===== src/rtl/i2c_slave_responder.sv =====
// I2C target with a small register bank: 7-bit address match, register
// pointer load, auto-incrementing writes and reads, open-drain SDA drive.
module i2c_slave_responder #(
    parameter logic [6:0]  SLAVE_ADDRESS          = 7'h68,
    parameter int unsigned DATA_WIDTH             = 8,
    parameter int unsigned REGISTER_ADDRESS_WIDTH = 8,
    parameter int unsigned MEM_DEPTH              = 16
) (
    input  logic                              pclk,
    input  logic                              areset_n,
    input  logic                              scl_i,
    input  logic                              sda_i,
    output logic                              sda_oe,
    output logic                              busy,
    output logic                              wr_valid,
    output logic [REGISTER_ADDRESS_WIDTH-1:0] wr_addr,
    output logic [DATA_WIDTH-1:0]             wr_data
);
    localparam int unsigned PTR_W = $clog2(MEM_DEPTH);

    typedef enum logic [3:0] {
        IDLE, DEV_ADDR, DEV_ACK, REG_ADDR, REG_ACK,
        WR_DATA, WR_ACK, RD_DATA, RD_ACK, IGNORE
    } state_t;

    state_t                 state, state_next;
    logic                   scl_s1, scl_s2, scl_d;
    logic                   sda_s1, sda_s2, sda_d;
    logic                   scl_rise, scl_fall, start_det, stop_det;
    logic [3:0]             cnt;
    logic [DATA_WIDTH-1:0]  shreg;
    logic [PTR_W-1:0]       ptr;
    logic [DATA_WIDTH-1:0]  bank [MEM_DEPTH];
    logic [DATA_WIDTH-1:0]  rd_byte, wr_byte;
    logic                   shift_en, cnt_clr, cnt_inc;
    logic                   ptr_load, ptr_inc, bank_we;
    logic                   oe_next, busy_next;

    // Synchronize the bus pins and keep one delayed copy for edge detection;
    // reset to the idle (released) bus level so no false edges appear.
    always_ff @(posedge pclk or negedge areset_n) begin
        if (!areset_n) begin
            {scl_s1, scl_s2, scl_d} <= '1;
            {sda_s1, sda_s2, sda_d} <= '1;
        end else begin
            scl_s1 <= scl_i;
            scl_s2 <= scl_s1;
            scl_d  <= scl_s2;
            sda_s1 <= sda_i;
            sda_s2 <= sda_s1;
            sda_d  <= sda_s2;
        end
    end

    // Bus events derived from the synchronized pin levels.
    always_comb begin
        scl_rise  = scl_s2 & ~scl_d;
        scl_fall  = ~scl_s2 & scl_d;
        start_det = scl_s2 & scl_d & sda_d & ~sda_s2;
        stop_det  = scl_s2 & scl_d & ~sda_d & sda_s2;
        rd_byte   = bank[ptr];
        wr_byte   = {shreg[DATA_WIDTH-2:0], sda_s2};
    end

    // State register.
    always_ff @(posedge pclk or negedge areset_n) begin
        if (!areset_n) state <= IDLE;
        else           state <= state_next;
    end

    // Next-state and datapath control; START/STOP override any state.
    always_comb begin
        state_next = state;
        shift_en   = 1'b0;
        cnt_clr    = 1'b0;
        cnt_inc    = 1'b0;
        ptr_load   = 1'b0;
        ptr_inc    = 1'b0;
        bank_we    = 1'b0;
        oe_next    = sda_oe;
        busy_next  = busy;
        if (start_det) begin
            state_next = DEV_ADDR;
            cnt_clr    = 1'b1;
            oe_next    = 1'b0;
        end else if (stop_det) begin
            state_next = IDLE;
            oe_next    = 1'b0;
            busy_next  = 1'b0;
        end else begin
            case (state)
                DEV_ADDR, REG_ADDR, WR_DATA: begin
                    if (scl_rise && cnt != 4'd8) begin
                        shift_en = 1'b1;
                        cnt_inc  = 1'b1;
                        if (state == WR_DATA && cnt == 4'd7) begin
                            bank_we = 1'b1;
                            ptr_inc = 1'b1;
                        end
                    end else if (scl_fall && cnt == 4'd8) begin
                        if (state == DEV_ADDR) begin
                            if (shreg[DATA_WIDTH-1:1] == SLAVE_ADDRESS) begin
                                state_next = DEV_ACK;
                                oe_next    = 1'b1;
                                busy_next  = 1'b1;
                            end else begin
                                state_next = IGNORE;
                                busy_next  = 1'b0;
                            end
                        end else if (state == REG_ADDR) begin
                            state_next = REG_ACK;
                            oe_next    = 1'b1;
                            ptr_load   = 1'b1;
                        end else begin
                            state_next = WR_ACK;
                            oe_next    = 1'b1;
                        end
                    end
                end
                DEV_ACK, REG_ACK, WR_ACK: begin
                    if (scl_fall) begin
                        cnt_clr = 1'b1;
                        oe_next = 1'b0;
                        if (state == DEV_ACK && shreg[0]) begin
                            // Read: the first data bit goes out on the same fall that ends ACK.
                            state_next = RD_DATA;
                            oe_next    = ~rd_byte[DATA_WIDTH-1];
                        end else if (state == DEV_ACK) begin
                            state_next = REG_ADDR;
                        end else begin
                            state_next = WR_DATA;
                        end
                    end
                end
                RD_DATA: begin
                    if (scl_rise) begin
                        cnt_inc = 1'b1;
                    end else if (scl_fall) begin
                        if (cnt == 4'd8) begin
                            state_next = RD_ACK;
                            oe_next    = 1'b0;
                            ptr_inc    = 1'b1;
                        end else begin
                            oe_next = ~rd_byte[3'd7 - cnt[2:0]];
                        end
                    end
                end
                RD_ACK: begin
                    if (scl_rise && sda_s2) begin
                        state_next = IGNORE;
                        busy_next  = 1'b0;
                    end else if (scl_fall) begin
                        state_next = RD_DATA;
                        cnt_clr    = 1'b1;
                        oe_next    = ~rd_byte[DATA_WIDTH-1];
                    end
                end
                default: ;
            endcase
        end
    end

    // Datapath registers: shifter, bit counter, pointer, bank and outputs.
    always_ff @(posedge pclk or negedge areset_n) begin
        if (!areset_n) begin
            cnt      <= '0;
            shreg    <= '0;
            ptr      <= '0;
            sda_oe   <= 1'b0;
            busy     <= 1'b0;
            wr_valid <= 1'b0;
            wr_addr  <= '0;
            wr_data  <= '0;
            for (int unsigned i = 0; i < MEM_DEPTH; i++) bank[i] <= '0;
        end else begin
            sda_oe   <= oe_next;
            busy     <= busy_next;
            wr_valid <= bank_we;
            if (shift_en) shreg <= wr_byte;
            if (cnt_clr)      cnt <= '0;
            else if (cnt_inc) cnt <= cnt + 4'd1;
            if (ptr_load)     ptr <= shreg[PTR_W-1:0];
            else if (ptr_inc) ptr <= ptr + PTR_W'(1);
            if (bank_we) begin
                bank[ptr] <= wr_byte;
                wr_addr   <= REGISTER_ADDRESS_WIDTH'(ptr);
                wr_data   <= wr_byte;
            end
        end
    end

endmodule


===== config.mk =====
export PLATFORM = ihp-sg13g2
export DESIGN_NAME = i2c_slave_responder
export DESIGN_NICKNAME = d
export VERILOG_FILES = /design/src/rtl/i2c_slave_responder.sv
export SDC_FILE = /design/constraint.sdc
export NUM_CORES = 1
export LEC_CHECK = 0
export ABC_AREA = 1
export BUFFER_PORTS_ARGS = -buffer_cell sg13g2_buf_2
export CAP_MARGIN = 20
export CORE_UTILIZATION = 32
export CTS_BUF_LIST = sg13g2_buf_16
export CTS_CLUSTER_DIAMETER = 200
export CTS_CLUSTER_SIZE = 7
export DETAILED_ROUTE_END_ITERATION = 10
export SYNTH_ARGS = -nofsm -noshare
export SYNTH_HDL_FRONTEND = slang
export SYNTH_SLANG_ARGS = --single-unit

===== constraint.sdc =====
create_clock -name pclk -period 1.75 [get_ports pclk]
set_input_delay 0.0875 -clock pclk [delete_from_list [all_inputs] [get_ports pclk]]
set_output_delay 0.0875 -clock pclk [all_outputs]
set_load 0.005 [all_outputs]

Yosys cells after proc, flatten, opt, wreduce, memory -nomap -nowiden. Cells that the tools add are included.

Output and inout port bits: 19. Input port bits: 4. Word-level logic and storage cells: 173. Register bits after elaboration: 169.

Mux-type cells: 80. Add/sub/neg operators: 3. Reductions and logical operators: 15. Bitwise operators: 15. Equality and inequality tests: 26. $lt $le $gt $ge: 3.

Operator list (number): 128-bit bitwise mux (1); 4-bit 2-to-1 mux (16); 1-bit 2-to-1 mux (48); 4-bit != test (second input constant) (9); 8-bit binary-select mux with 4-bit select (1); 8-bit demux with 4-bit select (1); 8-bit 2-to-1 mux (3); 4-bit by 3-bit equality test with 1-bit output (second input constant) (5); 4-bit case mux with 4 select lines (1); 3-bit != test (second input constant) (4); 5-bit != test (second input constant) (2); 9-bit AND reduction (1); 4-bit by 1-bit adder with 4-bit output (second input constant) (2); 4-bit by 2-bit equality test with 1-bit output (second input constant) (2); 4-bit equality test (second input constant) (2); 1-bit case mux with 2 select lines (4); 8-bit AND reduction (1); 1-bit AND (7); 7-bit equality test (second input constant) (1); 1-bit inverter (7); 1-bit logical AND (6); 3-bit 2-to-1 mux (2); 6-bit AND reduction (1); 6-bit nonzero test (1); 12 further kinds (14).

Depth between registers and ports, before layout. Gate-level depths: netlist of the first run.

Word-level depth: 13. Gate-level depth with buffers: 16. Depth with buffers taken out: 15.

Least setup slack after synthesis of the first run. No wires, ideal clock.

Kind: register to register. Start point: register state[0]. End point: register cnt[3]. Data arrival time: 1153 ps. Slack: 478 ps. Required time: 1631 ps. Cell stages (with the launch flop): 12. Setup time: 119 ps. Period minus slack after synthesis: 1272 ps. Path buffers: 1. Cells stage by stage: dfrbpq_1 inv_2 nor3_1 nor2_2 inv_1 nand3b_1 buf_8 o21ai_1 inv_1 nor2_1 xnor2_1 nor2_1.

Longest elaborated chain between the ends: 6. Elaborated cells between the ends (all ways): 18. Classes of those cells: 8 x eq/ne; 7 x mux; 3 x reduce/logical.

Ends and longest elaborated chain: start, declared (RTL line 26) `state_t state, state_next;`; start signal, assigned (RTL line 68) `else state <= state_next;`; 4-bit by 2-bit equality test with 1-bit output (tied with other cells) (RTL line 91) `case (state)`; 3-bit OR reduction (RTL line 91); 1-bit case mux with 2 select lines (RTL line 91); 1-bit 2-to-1 mux (RTL line 86) `end else if (stop_det) begin`; 1-bit 2-to-1 mux (RTL line 82) `if (start_det) begin`; 4-bit 2-to-1 mux / 2-bit nonzero test (equally long branches); end signal, assigned (RTL line 181) `else if (cnt_inc) cnt <= cnt + 4'd1;`; end, declared (RTL line 30) `logic [3:0] cnt;`.

Several ways; a longest one is shown, not always the timed one. A chain may end at the register's enable or synchronous reset.

Final worst setup path of the first run.
Start point: register cnt[0]. End point: register wr_data[5].

Longest elaborated chain between the ends: 7. Elaborated cells between the ends (all ways): 9. Classes of those cells: 2 x eq/ne; 5 x mux; 2 x reduce/logical.

Ends and longest elaborated chain: 4-bit by 3-bit equality test with 1-bit output (RTL line 96) `if (state == WR_DATA && cnt == 4'd7) begin`; 1-bit logical AND (RTL line 96); 1-bit 2-to-1 mux (RTL line 96); 1-bit 2-to-1 mux * (RTL line 93) `if (scl_rise && cnt != 4'd8) begin`; 1-bit 2-to-1 mux * (RTL line 91); 1-bit 2-to-1 mux * (RTL line 86); 1-bit 2-to-1 mux * (RTL line 82); end signal, assigned (RTL line 187) `wr_data <= wr_byte;`; end, declared (RTL line 17) `output logic [DATA_WIDTH-1:0] wr_data`.

Every way passes the cells marked *; elsewhere a longest branch is shown, timed or not.

==> results of run 1 <==
==> where the power goes <==
part           switching, W  internal [W]  total (W)
clock network       0.00150       0.00407    0.00557
registers         0.0000754       0.00543    0.00551
logic              0.000715      0.000257   0.000971
==> layout make-up <==
| type | count | share of cell area [%] |
|---|---|---|
| flip-flops and latches | 169 | 46.6 |
| clock inverters | 9 | 0.276 |
| clock buffers | 49 | 12.5 |
| repair buffers | 150 | 6.82 |
| inverters | 61 | 1.95 |
| tie cells | 4 | 0.163 |
| multi-input cells | 687 | 31.7 |
==> cell usage in the layout, fill, tap and decap left out, types with 2 or more instances in the layout <==
cell type,count
nand3_1,46
nor4_2,3
nor2b_1,6
nand4_1,2
nand2_1,295
inv_1,64
nor2_2,5
o21ai_1,178
nor3_2,2
buf_16,49
buf_8,2
dfrbpq_1,168
nand2b_1,2
buf_4,3
nor3_1,5
a21oi_1,25
a22oi_1,8
inv_2,5
tielo,4
nor2_1,99
dlygate4sd3_1,2
nand3b_1,2
xnor2_1,2
buf_1,115
buf_2,28
==> what timing repair did <==
item | CTS | global route
resized for setup | 0 | 4
setup buffers | 0 | 5
hold endpoints to repair | 2 | 0
hold buffers | 2 | 0
setup endpoints to repair | 0 | 9
==> cells by family (layout without fill, tap and decap cells) <==
family	Yosys count	in the layout	share of synthesized area, %
AOI/OAI and AO/OA	213	213	13.1
other	1	4	0.0486
xor gates and xnor gates	2	2	0.195
DFF	169	169	55.5
and+or+nand+nor	472	472	24.4
buffers and inverters	131	269	6.75
==> flip-flops by register name (all words and copies together) (netlist names), 4 cells and up <==
register,flops
ptr,4
wr_addr,4
shreg,8
cnt,4
bank,128
wr_data,8
state,4
==> worst paths after layout <==
path / from / to / slack, ns / cells past startpoint
min: areset_n / state[3]$_DFFE_PN0P_ / 0.08 / 1
max in group asynchronous: areset_n / bank[37]$_DFFE_PN0P_ / 1.08 / 4
min in group pclk: sda_s1$_DFF_PN1_ / sda_s2$_DFF_PN1_ / 0.19 / 0
max: cnt[0]$_DFFE_PN0P_ / wr_data[5]$_DFFE_PN0P_ / 0.15 / 10
min reg2reg: sda_s1$_DFF_PN1_ / sda_s2$_DFF_PN1_ / 0.19 / 0
max reg2reg: cnt[0]$_DFFE_PN0P_ / wr_data[5]$_DFFE_PN0P_ / 0.15 / 10
==> per-layer routing <==
layer	up-vias	track usage, %	routed length, microns
Metal1	3602	-	-
Metal2	3256	15.3	15100
Metal3	153	11.1	14000
Metal4	3	0.131	1010
Metal5	-	0	43
==> stage by stage <==
| stage | hold WS [ns] | std cells |
|---|---|---|
| after CTS | 0.0759 | 1124 |
| after floorplan | 0.138 | 991 |
| final | 0.0825 | 1129 |
| after global placement | 0.184 | 1064 |
| after global routing | 0.0774 | 1129 |
| after detailed placement | 0.184 | 1064 |
==> results.cfg, run 1 <==
[outcome]
outcome = finished with violations
violations = fanout limit

[timing]
rsz0062_at_grt = false
tns_ns = 0
layout_setup_ws_ns = 0.152
hold_viol_final = 0
drv_fanout = 1
setup_violations = 0
fin_worst_skew_ns = 0.00540
worst_slew_pin_slew_ns = 0.344
period_share_pct = 91.3
relSlewSlack_pct = 86.3
max_freq_mhz = 626
min_period_ns = 1.60
report.final.slew_viol_count = 0

[setup_path]
path_max_fanout = 8
setup.worst_path.start_class = flop
crit_slowest_cell = dfrbpq_1
worstPathCellList = nand2_1 -> nor2_1 -> inv_1 -> nor3_1 -> nand2_1 -> buf_1 -> buf_2 -> buf_1 -> buf_1 -> o21ai_1
crit_required_ns = 1.90
max_stage_delay_ns = 0.25
worstSetupEndpointType = flop
crit_type = reg -> reg
cp.arrival_ns = 1.75
critical_path_buf_inv_count = 5
cpLargestDelayFamily = buffers and inverters
path_common_cell = buf_1

[clocking]
clkSlewWorstSetupHoldPaths_ns = 0.02
cts_buffer_depth = 3
cts_root_buf = buf_16
cts-htree-levels = 5
cts_buffers = 49
cts_tree = built
cts_sinks = 169
clk_latency_ns = 0.29

[route]
routed_via_density = 6.21
avgRoutedWirePerCell_microns = 26.7
drtPass1Iterations = 4
vias = 7014
drtAntennaViolNets = 0
drc = 0
drt_iter0_drc = 313
drt_wl_total_microns = 30200

[layout]
area_growth_pct = 19.1
nFillCells = 2814
diodes = 0
fin_util_pct = 39.0
seqCellArea_sq_mm = 0.00828
drive_above_1_share_pct = 9.03
stdcell_area_sq_mm = 0.0178
nets = 1126
multi_input_area_sq_mm = 0.00563

[grt]
grt_max_degree = 17
track_usage_pct = 6.53
grt.overflow.total = 0
grt_pass1_wl_microns = 47800
grt_pass1_vias = 7258
antenna_found_initial = 0

[yosys]
synth_area_leader_cell = dfrbpq_1
syn_avg_cell_area_sq_um = 15.1
yosys_warnings = 1
yosys-top-cells-count = nand2_1, o21ai_1, dfrbpq_1
synthCells = 988
yosysSeqAreaShare_pct = 55.5
synth_ff_type = dfrbpq_1
synth.top_cell.area_share_pct = 55.5
synthTopCellsByArea = dfrbpq_1, nand2_1, o21ai_1
synth.distinct_cells = 31
netlist_area_sq_mm = 0.0149
ys_ff_latch = 169
yosysMostFrequentCell = nand2_1

[pwr]
total_power_w = 0.0121
p_per_area_mw_per_mm2 = 678
p_leak_nw = 1850
peakVddDrop_mv = 11.7

[floorplan]
core_sq_mm = 0.0456
row_count = 56
die_h_microns = 251
tapCellCount = 0
dieArea_sq_mm = 0.0630
ios = 23
start_util_pct = 32.7
die_x_microns = 251

[place]
place.gp.congestion = 0.478
port_buffers = 18
dpl_cell_area_sq_mm = 0.0154
dpl_worst_slack_ns = 0.0497
dp_hpwl_microns = 22200

[hold_path]
hold_path_class = in -> async

[flow_run]
maxCapViolCount = 0
Note: power is estimated with default switching activity, not from simulation.
==> run 2: changes to the inputs <==
--- a/config.mk
+++ b/config.mk
@@ -6,13 +6,16 @@
 export NUM_CORES = 1
 export LEC_CHECK = 0
 export ABC_AREA = 1
+export ABC_CLOCK_PERIOD_IN_PS = 1750
 export BUFFER_PORTS_ARGS = -buffer_cell sg13g2_buf_2
 export CAP_MARGIN = 20
+export CORE_MARGIN = 35
 export CORE_UTILIZATION = 32
 export CTS_BUF_LIST = sg13g2_buf_16
 export CTS_CLUSTER_DIAMETER = 200
 export CTS_CLUSTER_SIZE = 7
 export DETAILED_ROUTE_END_ITERATION = 10
+export MAX_ROUTING_LAYER = Metal4
 export SYNTH_ARGS = -nofsm -noshare
 export SYNTH_HDL_FRONTEND = slang
 export SYNTH_SLANG_ARGS = --single-unit
==> run 2 against run 1 <==
  * The run still ends with fanout limit unresolved
  * Register-to-register slack got worse by 0.02 ns
  * Die area grew 30%
  * Total power increased by 0.13%
  * Cell count unchanged
  * Global-route usage is 0.50 points higher
  * Critical path type unchanged
==> results.cfg, run 2 (synthesis gave the netlist of run 1 again) <==
[pwr]
p_per_area_mw_per_mm2 = 677
switching_share_pct = 19.1
total_power_w = 0.0121
switchingPower_w = 0.00230
p_leak_nw = 1850
p_clk_share_pct = 46.4
peakVddDrop_mv = 10.6
p_int_w = 0.00976
p_seq_share_pct = 45.7
power.share.combinational_pct = 7.9

[place]
place.gp.congestion = 0.597
dp_hpwl_microns = 23100
port_buffers = 18
placedCellCount = 1063

[layout]
instances_no_fill = 1129
layout_commonest_cell = nand2_1
diodes = 0
area_growth_pct = 19.4
drive_above_1_share_pct = 9.65
nFillCells = 2839
layout_common_cells = nand2_1, o21ai_1, dfrbpq_1, buf_1, nor2_1
fin_util_pct = 39.1
max_flop_register = bank
top_regs = bank x128, shreg x8, wr_data x8
nets = 1126
largest_reg_flops = 128

[grt]
grt_pass1_vias = 7315
grt.overflow.total = 0
grt_max_degree = 17
grt_pass1_wl_microns = 48900
track_usage_pct = 7.03
antenna_found_initial = 0

[route]
vias = 7128
routed_via_density = 6.31
drtAntennaViolNets = 0
avgRoutedWirePerCell_microns = 27.6
drt_wl_total_microns = 31200
drtPass1Iterations = 4
drc = 0
drt_iter0_drc = 322

[hold_path]
holdPathEnd = sda_s2$_DFF_PN1_
min_path_cells = 0
hold_path_class = reg -> reg
hold_start = sda_s1$_DFF_PN1_

[timing]
period_share_pct = 92.4
tns_ns = 0
drv_fanout = 1
worst_slew_pin_slew_ns = 0.359
fin_worst_skew_ns = 0.0277
min_period_ns = 1.62
relSlewSlack_pct = 85.7
rsz0062_at_grt = false
report.final.slew_viol_count = 0
max_freq_mhz = 619
hold_viol_final = 0
setup_violations = 0

[setup_path]
max_stage_delay_ns = 0.28
crit_required_ns = 1.93
crit_type = reg -> reg
cp_num_cells = 16
rr_worst_depth = 16
r2r-start = ptr[1]$_DFFE_PN0P_
cpLargestDelayFamily = simple AND/OR/NAND/NOR gates
critical_path_buf_inv_count = 3
worstPathCellList = inv_2 -> nor2_1 -> buf_2 -> buf_1 -> nand2_1 -> nand2_1 -> nor2_1 -> nor2_1 -> nor2_1 -> nand2_1 -> nand2_1 -> nor2b_1 -> nand2_1 -> nand2_1 -> nand2_1 -> a21oi_1
path_common_cell = nand2_1
cp.arrival_ns = 1.79
regToRegSetupSlack_ns = 0.13
setup.worst_path.start_class = flop
path_max_fanout = 8
worstSetupEndpointType = flop
crit_slowest_cell = dfrbpq_1
r2r-end = sda_oe$_DFFE_PN0P_

[clocking]
cts-htree-levels = 5
clk_latency_ns = 0.30
cts_sinks = 169
cts_tree = built
cts_buffers = 49
cts_root_buf = buf_16
cts_buffer_depth = 3
clkSlewWorstSetupHoldPaths_ns = 0.02

[floorplan]
die_x_microns = 286
dieArea_sq_mm = 0.0818
die_h_microns = 286
core_sq_mm = 0.0456
start_util_pct = 32.7
tapCellCount = 0
ios = 23
row_count = 56

[outcome]
violations = fanout limit
outcome = finished with violations

[flow_run]
maxCapViolCount = 0
[run 2: changes by cell type in the layout (fill, tap and decap cells not counted)]
| cell | delta |
|---|---|
| buf_2 | +5 |
| nand2_2 | +1 |
| dlygate4sd3_1 | +1 |
| nand2_1 | -1 |
| buf_8 | +1 |
| nor2_1 | +1 |
| nor2_2 | -1 |
| buf_1 | -8 |
| buf_4 | +1 |
[run 2: power groups by stage]
stage	Sequential [W]	Clock, W	Combinational, W
6_report	0.00551	0.00560	0.000959
5_1_grt	0.00553	0.00581	0.00108
4_1_cts	0.00551	0.00562	0.000958
3_5_place_dp	0.00555	0	0.000949
3_3_place_gp	0.00555	0	0.000949
2_1_floorplan	0.00553	0	0.000607
[run 2: cell type report]
cell class              count  area (sq um)  area share [%]
tie cells                   4          29.0           0.163
clock buffers              49          2220            12.5
multi-input cells         687          5630            31.6
inverters                  61           347            1.95
clock inverters             9          49.0           0.275
repair buffers            150          1250            7.04
flip-flops and latches    169          8280            46.5
[run 2: how the worst max path moves through the flow]
stage	start	end	slack, ns
2_1_floorplan	state[0]$_DFFE_PN0P_	cnt[3]$_DFFE_PN0P_	0.48
3_3_place_gp	cnt[0]$_DFFE_PN0P_	wr_addr[0]$_DFFE_PN0P_	0.11
3_5_place_dp	cnt[0]$_DFFE_PN0P_	bank[107]$_DFFE_PN0P_	0.12
4_1_cts	cnt[0]$_DFFE_PN0P_	bank[35]$_DFFE_PN0P_	0.1
5_1_grt	scl_d$_DFF_PN1_	bank[35]$_DFFE_PN0P_	0.02
6_report	ptr[1]$_DFFE_PN0P_	sda_oe$_DFFE_PN0P_	0.13
[run 2: what timing repair did]
action | CTS | global route
hold endpoints to repair | 2 | 1
hold buffers | 2 | 1
endpoints found under the setup margin | 0 | 56
setup buffers | 0 | 5
gates resized for setup | 0 | 5
[run 2: stage by stage]
step	area [sq um]	hold WS (ns)	setup slack, ns
final	17800	0.192	0.134
after floorplan	14900	0.138	0.478
after CTS	17700	0.0550	0.0986
after global placement	15400	0.187	0.109
after global routing	17800	0.198	0.0166
after detailed placement	15400	0.187	0.120
[run 2: layer usage]
metal | vias to the layer above | routed length [microns] | global-route usage [%]
Metal1 | 3594 | - | -
Metal2 | 3359 | 15500 | 12.0
Metal3 | 175 | 14400 | 8.51
Metal4 | 0 | 1240 | 0.146
Metal5 | - | 0 | -
==> run 3: changes to the inputs <==
--- a/config.mk
+++ b/config.mk
@@ -6,8 +6,8 @@
 export NUM_CORES = 1
 export LEC_CHECK = 0
 export ABC_AREA = 1
-export ABC_CLOCK_PERIOD_IN_PS = 1750
-export BUFFER_PORTS_ARGS = -buffer_cell sg13g2_buf_2
+export ABC_CLOCK_PERIOD_IN_PS = 1400
+export BUFFER_PORTS_ARGS = -buffer_cell sg13g2_buf_4
 export CAP_MARGIN = 20
 export CORE_MARGIN = 35
 export CORE_UTILIZATION = 32
==> constraint.sdc (replaced) <==
create_clock -name pclk -period 1.4 [get_ports pclk]
set_input_delay 0.07 -clock pclk [delete_from_list [all_inputs] [get_ports pclk]]
set_output_delay 0.07 -clock pclk [all_outputs]
set_load 0.005 [all_outputs]
==> run 3 against run 2 <==
  * The flow still finishes with violations (fanout limit)
  * Clock power grew 24%
  * Critical path type unchanged
  * Via count grew 0.93%
  * First-iteration DRC count grew 22%
  * Clock skew shrank 0.018 ns
  * Final area grew 6.4%
  * Sequential share of layout area shrank 2.8 points
  * Hold slack lost 0.0016 ns
  * Worst setup slack lost 0.086 ns
  * Routed wire length grew 1.7%
==> results.cfg, run 3 (synthesis gave the netlist of run 1 again) <==
[outcome]
outcome = finished with violations
violations = fanout limit

[setup_path]
rr_worst_depth = 15
r2r-start = ptr[1]$_DFFE_PN0P_
worstSetupEndpointType = flop
r2r-end = sda_oe$_DFFE_PN0P_
crit_type = reg -> reg
crit_required_ns = 1.57
cp.arrival_ns = 1.52
regToRegSetupSlack_ns = 0.05
path_max_fanout = 8
setup.worst_path.start_class = flop

[floorplan]
tapCellCount = 0
ios = 23
die_x_microns = 286
row_count = 56
start_util_pct = 32.7
core_sq_mm = 0.0456
dieArea_sq_mm = 0.0818
die_h_microns = 286

[pwr]
p_per_area_mw_per_mm2 = 804
p_int_w = 0.0123
p_seq_share_pct = 45.3
p_leak_nw = 1810
p_clk_share_pct = 45.7
total_power_w = 0.0152
switching_share_pct = 19.1
peakVddDrop_mv = 29.4
power.share.combinational_pct = 9.0
switchingPower_w = 0.00291

[place]
place.gp.congestion = 0.588
dpl_cell_area_sq_mm = 0.0160
placedCellCount = 1107
port_buffers = 18
dp_hpwl_microns = 23300

[clocking]
cts_buffer_depth = 3
cts_root_buf = buf_16
cts_buffers = 49
cts-htree-levels = 5
clkSlewWorstSetupHoldPaths_ns = 0.02
cts_tree = built
clk_latency_ns = 0.29
cts_sinks = 169

[timing]
relSlewSlack_pct = 88.3
report.final.slew_viol_count = 0
tns_ns = 0
setup_violations = 0
drv_fanout = 1
rsz0062_at_grt = true
min_period_ns = 1.35
worst_slew_pin_slew_ns = 0.294
period_share_pct = 96.6
hold_viol_final = 0
max_freq_mhz = 740
fin_hold_ws_ns = 0.190
fin_worst_skew_ns = 0.00974

[route]
drtPass1Iterations = 4
avgRoutedWirePerCell_microns = 26.6
drt_iter0_drc = 392
metal2_length_microns = 16100
routed_via_density = 6.04
drc = 0
drtAntennaViolNets = 0
drt_wl_total_microns = 31700
wl_metal4_microns = 1000
routed-wl-metal3_microns = 14600
vias = 7194

[layout]
largest_reg_flops = 128
drive_above_1_share_pct = 18.5
instances_no_fill = 1191
stdcell_area_sq_mm = 0.0190
max_flop_register = bank
layout_common_cells = nand2_1, o21ai_1, dfrbpq_1, buf_1, nor2_1
top_regs = bank x128, shreg x8, wr_data x8
diodes = 0
area_growth_pct = 27.0
nets = 1188
layout_commonest_cell = nand2_1

[grt]
track_usage_pct = 7.03
antenna_found_initial = 0
gr-usage-metal2_pct = 11.9
grt_pass1_wl_microns = 48700
grt.overflow.total = 0
grt_max_degree = 17
top_usage_layer = Metal2
gr-usage-metal3_pct = 8.64
grt_pass1_vias = 7338
metal4_usage_pct = 0.115

[flow_run]
maxCapViolCount = 0

[hold_path]
hold_path_class = in -> async
-- run 3: per-layer routing --
| metal | vias up | share of wire, % |
|---|---|---|
| Metal1 | 3733 | - |
| Metal3 | 138 | 46 |
| Metal5 | - | 0 |
| Metal4 | 0 | 3.2 |
| Metal2 | 3323 | 51 |
-- run 3: cell type report --
cell class | instances | area (sq um)
flip-flops and latches | 169 | 8290
fillers | 2731 | 26700
tie cells | 4 | 29.0
clock buffers | 49 | 2220
repair buffers | 212 | 2170
inverters | 61 | 359
multi-input cells | 687 | 5840
clock inverters | 9 | 49.0
-- run 3: per-stage QoR --
step | worst slack [ns] | util [%]
global placement | -0.111 | 35.1
global route | -0.0509 | 41.6
finish | 0.0479 | 41.6
detailed placement | -0.152 | 35.1
CTS | 0.00775 | 40.3
floorplan | 0.128 | -
-- run 3: worst max-delay path, cell delays in order, from the launching register on --
cell	delay [ns]
dfrbpq_2	0.20
buf_1	0.08
nor2_2	0.13
buf_8	0.13
buf_2	0.08
nand2_1	0.05
o21ai_1	0.05
nor2_2	0.07
nor2_2	0.09
nor2_2	0.06
a21oi_2	0.07
nor2_2	0.04
nand2_1	0.03
nand2_1	0.05
nand2_1	0.04
a21oi_2	0.05
-- run 3: worst max-delay path by stage --
stage | slack (ns) | endpoint | from | cells past startpoint
2_1_floorplan | 0.13 | cnt[3]$_DFFE_PN0P_ | state[0]$_DFFE_PN0P_ | 11
3_3_place_gp | -0.11 | bank[99]$_DFFE_PN0P_ | scl_d$_DFF_PN1_ | 10
3_5_place_dp | -0.15 | bank[96]$_DFFE_PN0P_ | scl_d$_DFF_PN1_ | 10
4_1_cts | 0.008 | sda_oe$_DFFE_PN0P_ | ptr[0]$_DFFE_PN0P_ | 13
5_1_grt | -0.05 | sda_oe$_DFFE_PN0P_ | ptr[0]$_DFFE_PN0P_ | 15
6_report | 0.05 | sda_oe$_DFFE_PN0P_ | ptr[1]$_DFFE_PN0P_ | 15
-- run 3: timing repair --
item	CTS	global route
pin swaps	0	21
setup buffers	1	23
hold buffers	2	0
setup endpoints to repair	60	95
resized for setup	12	98
endpoints found under the hold margin	2	0
-- run 3: power by group through the flow --
stage / sequential, W / clock (W) / combinational (W)
after floorplan: 0.00691 / 0 / 0.000759
after global placement: 0.00694 / 0 / 0.00130
after detailed placement: 0.00694 / 0 / 0.00130
after CTS: 0.00689 / 0.00701 / 0.00132
after global routing: 0.00691 / 0.00723 / 0.00152
final: 0.00690 / 0.00696 / 0.00137
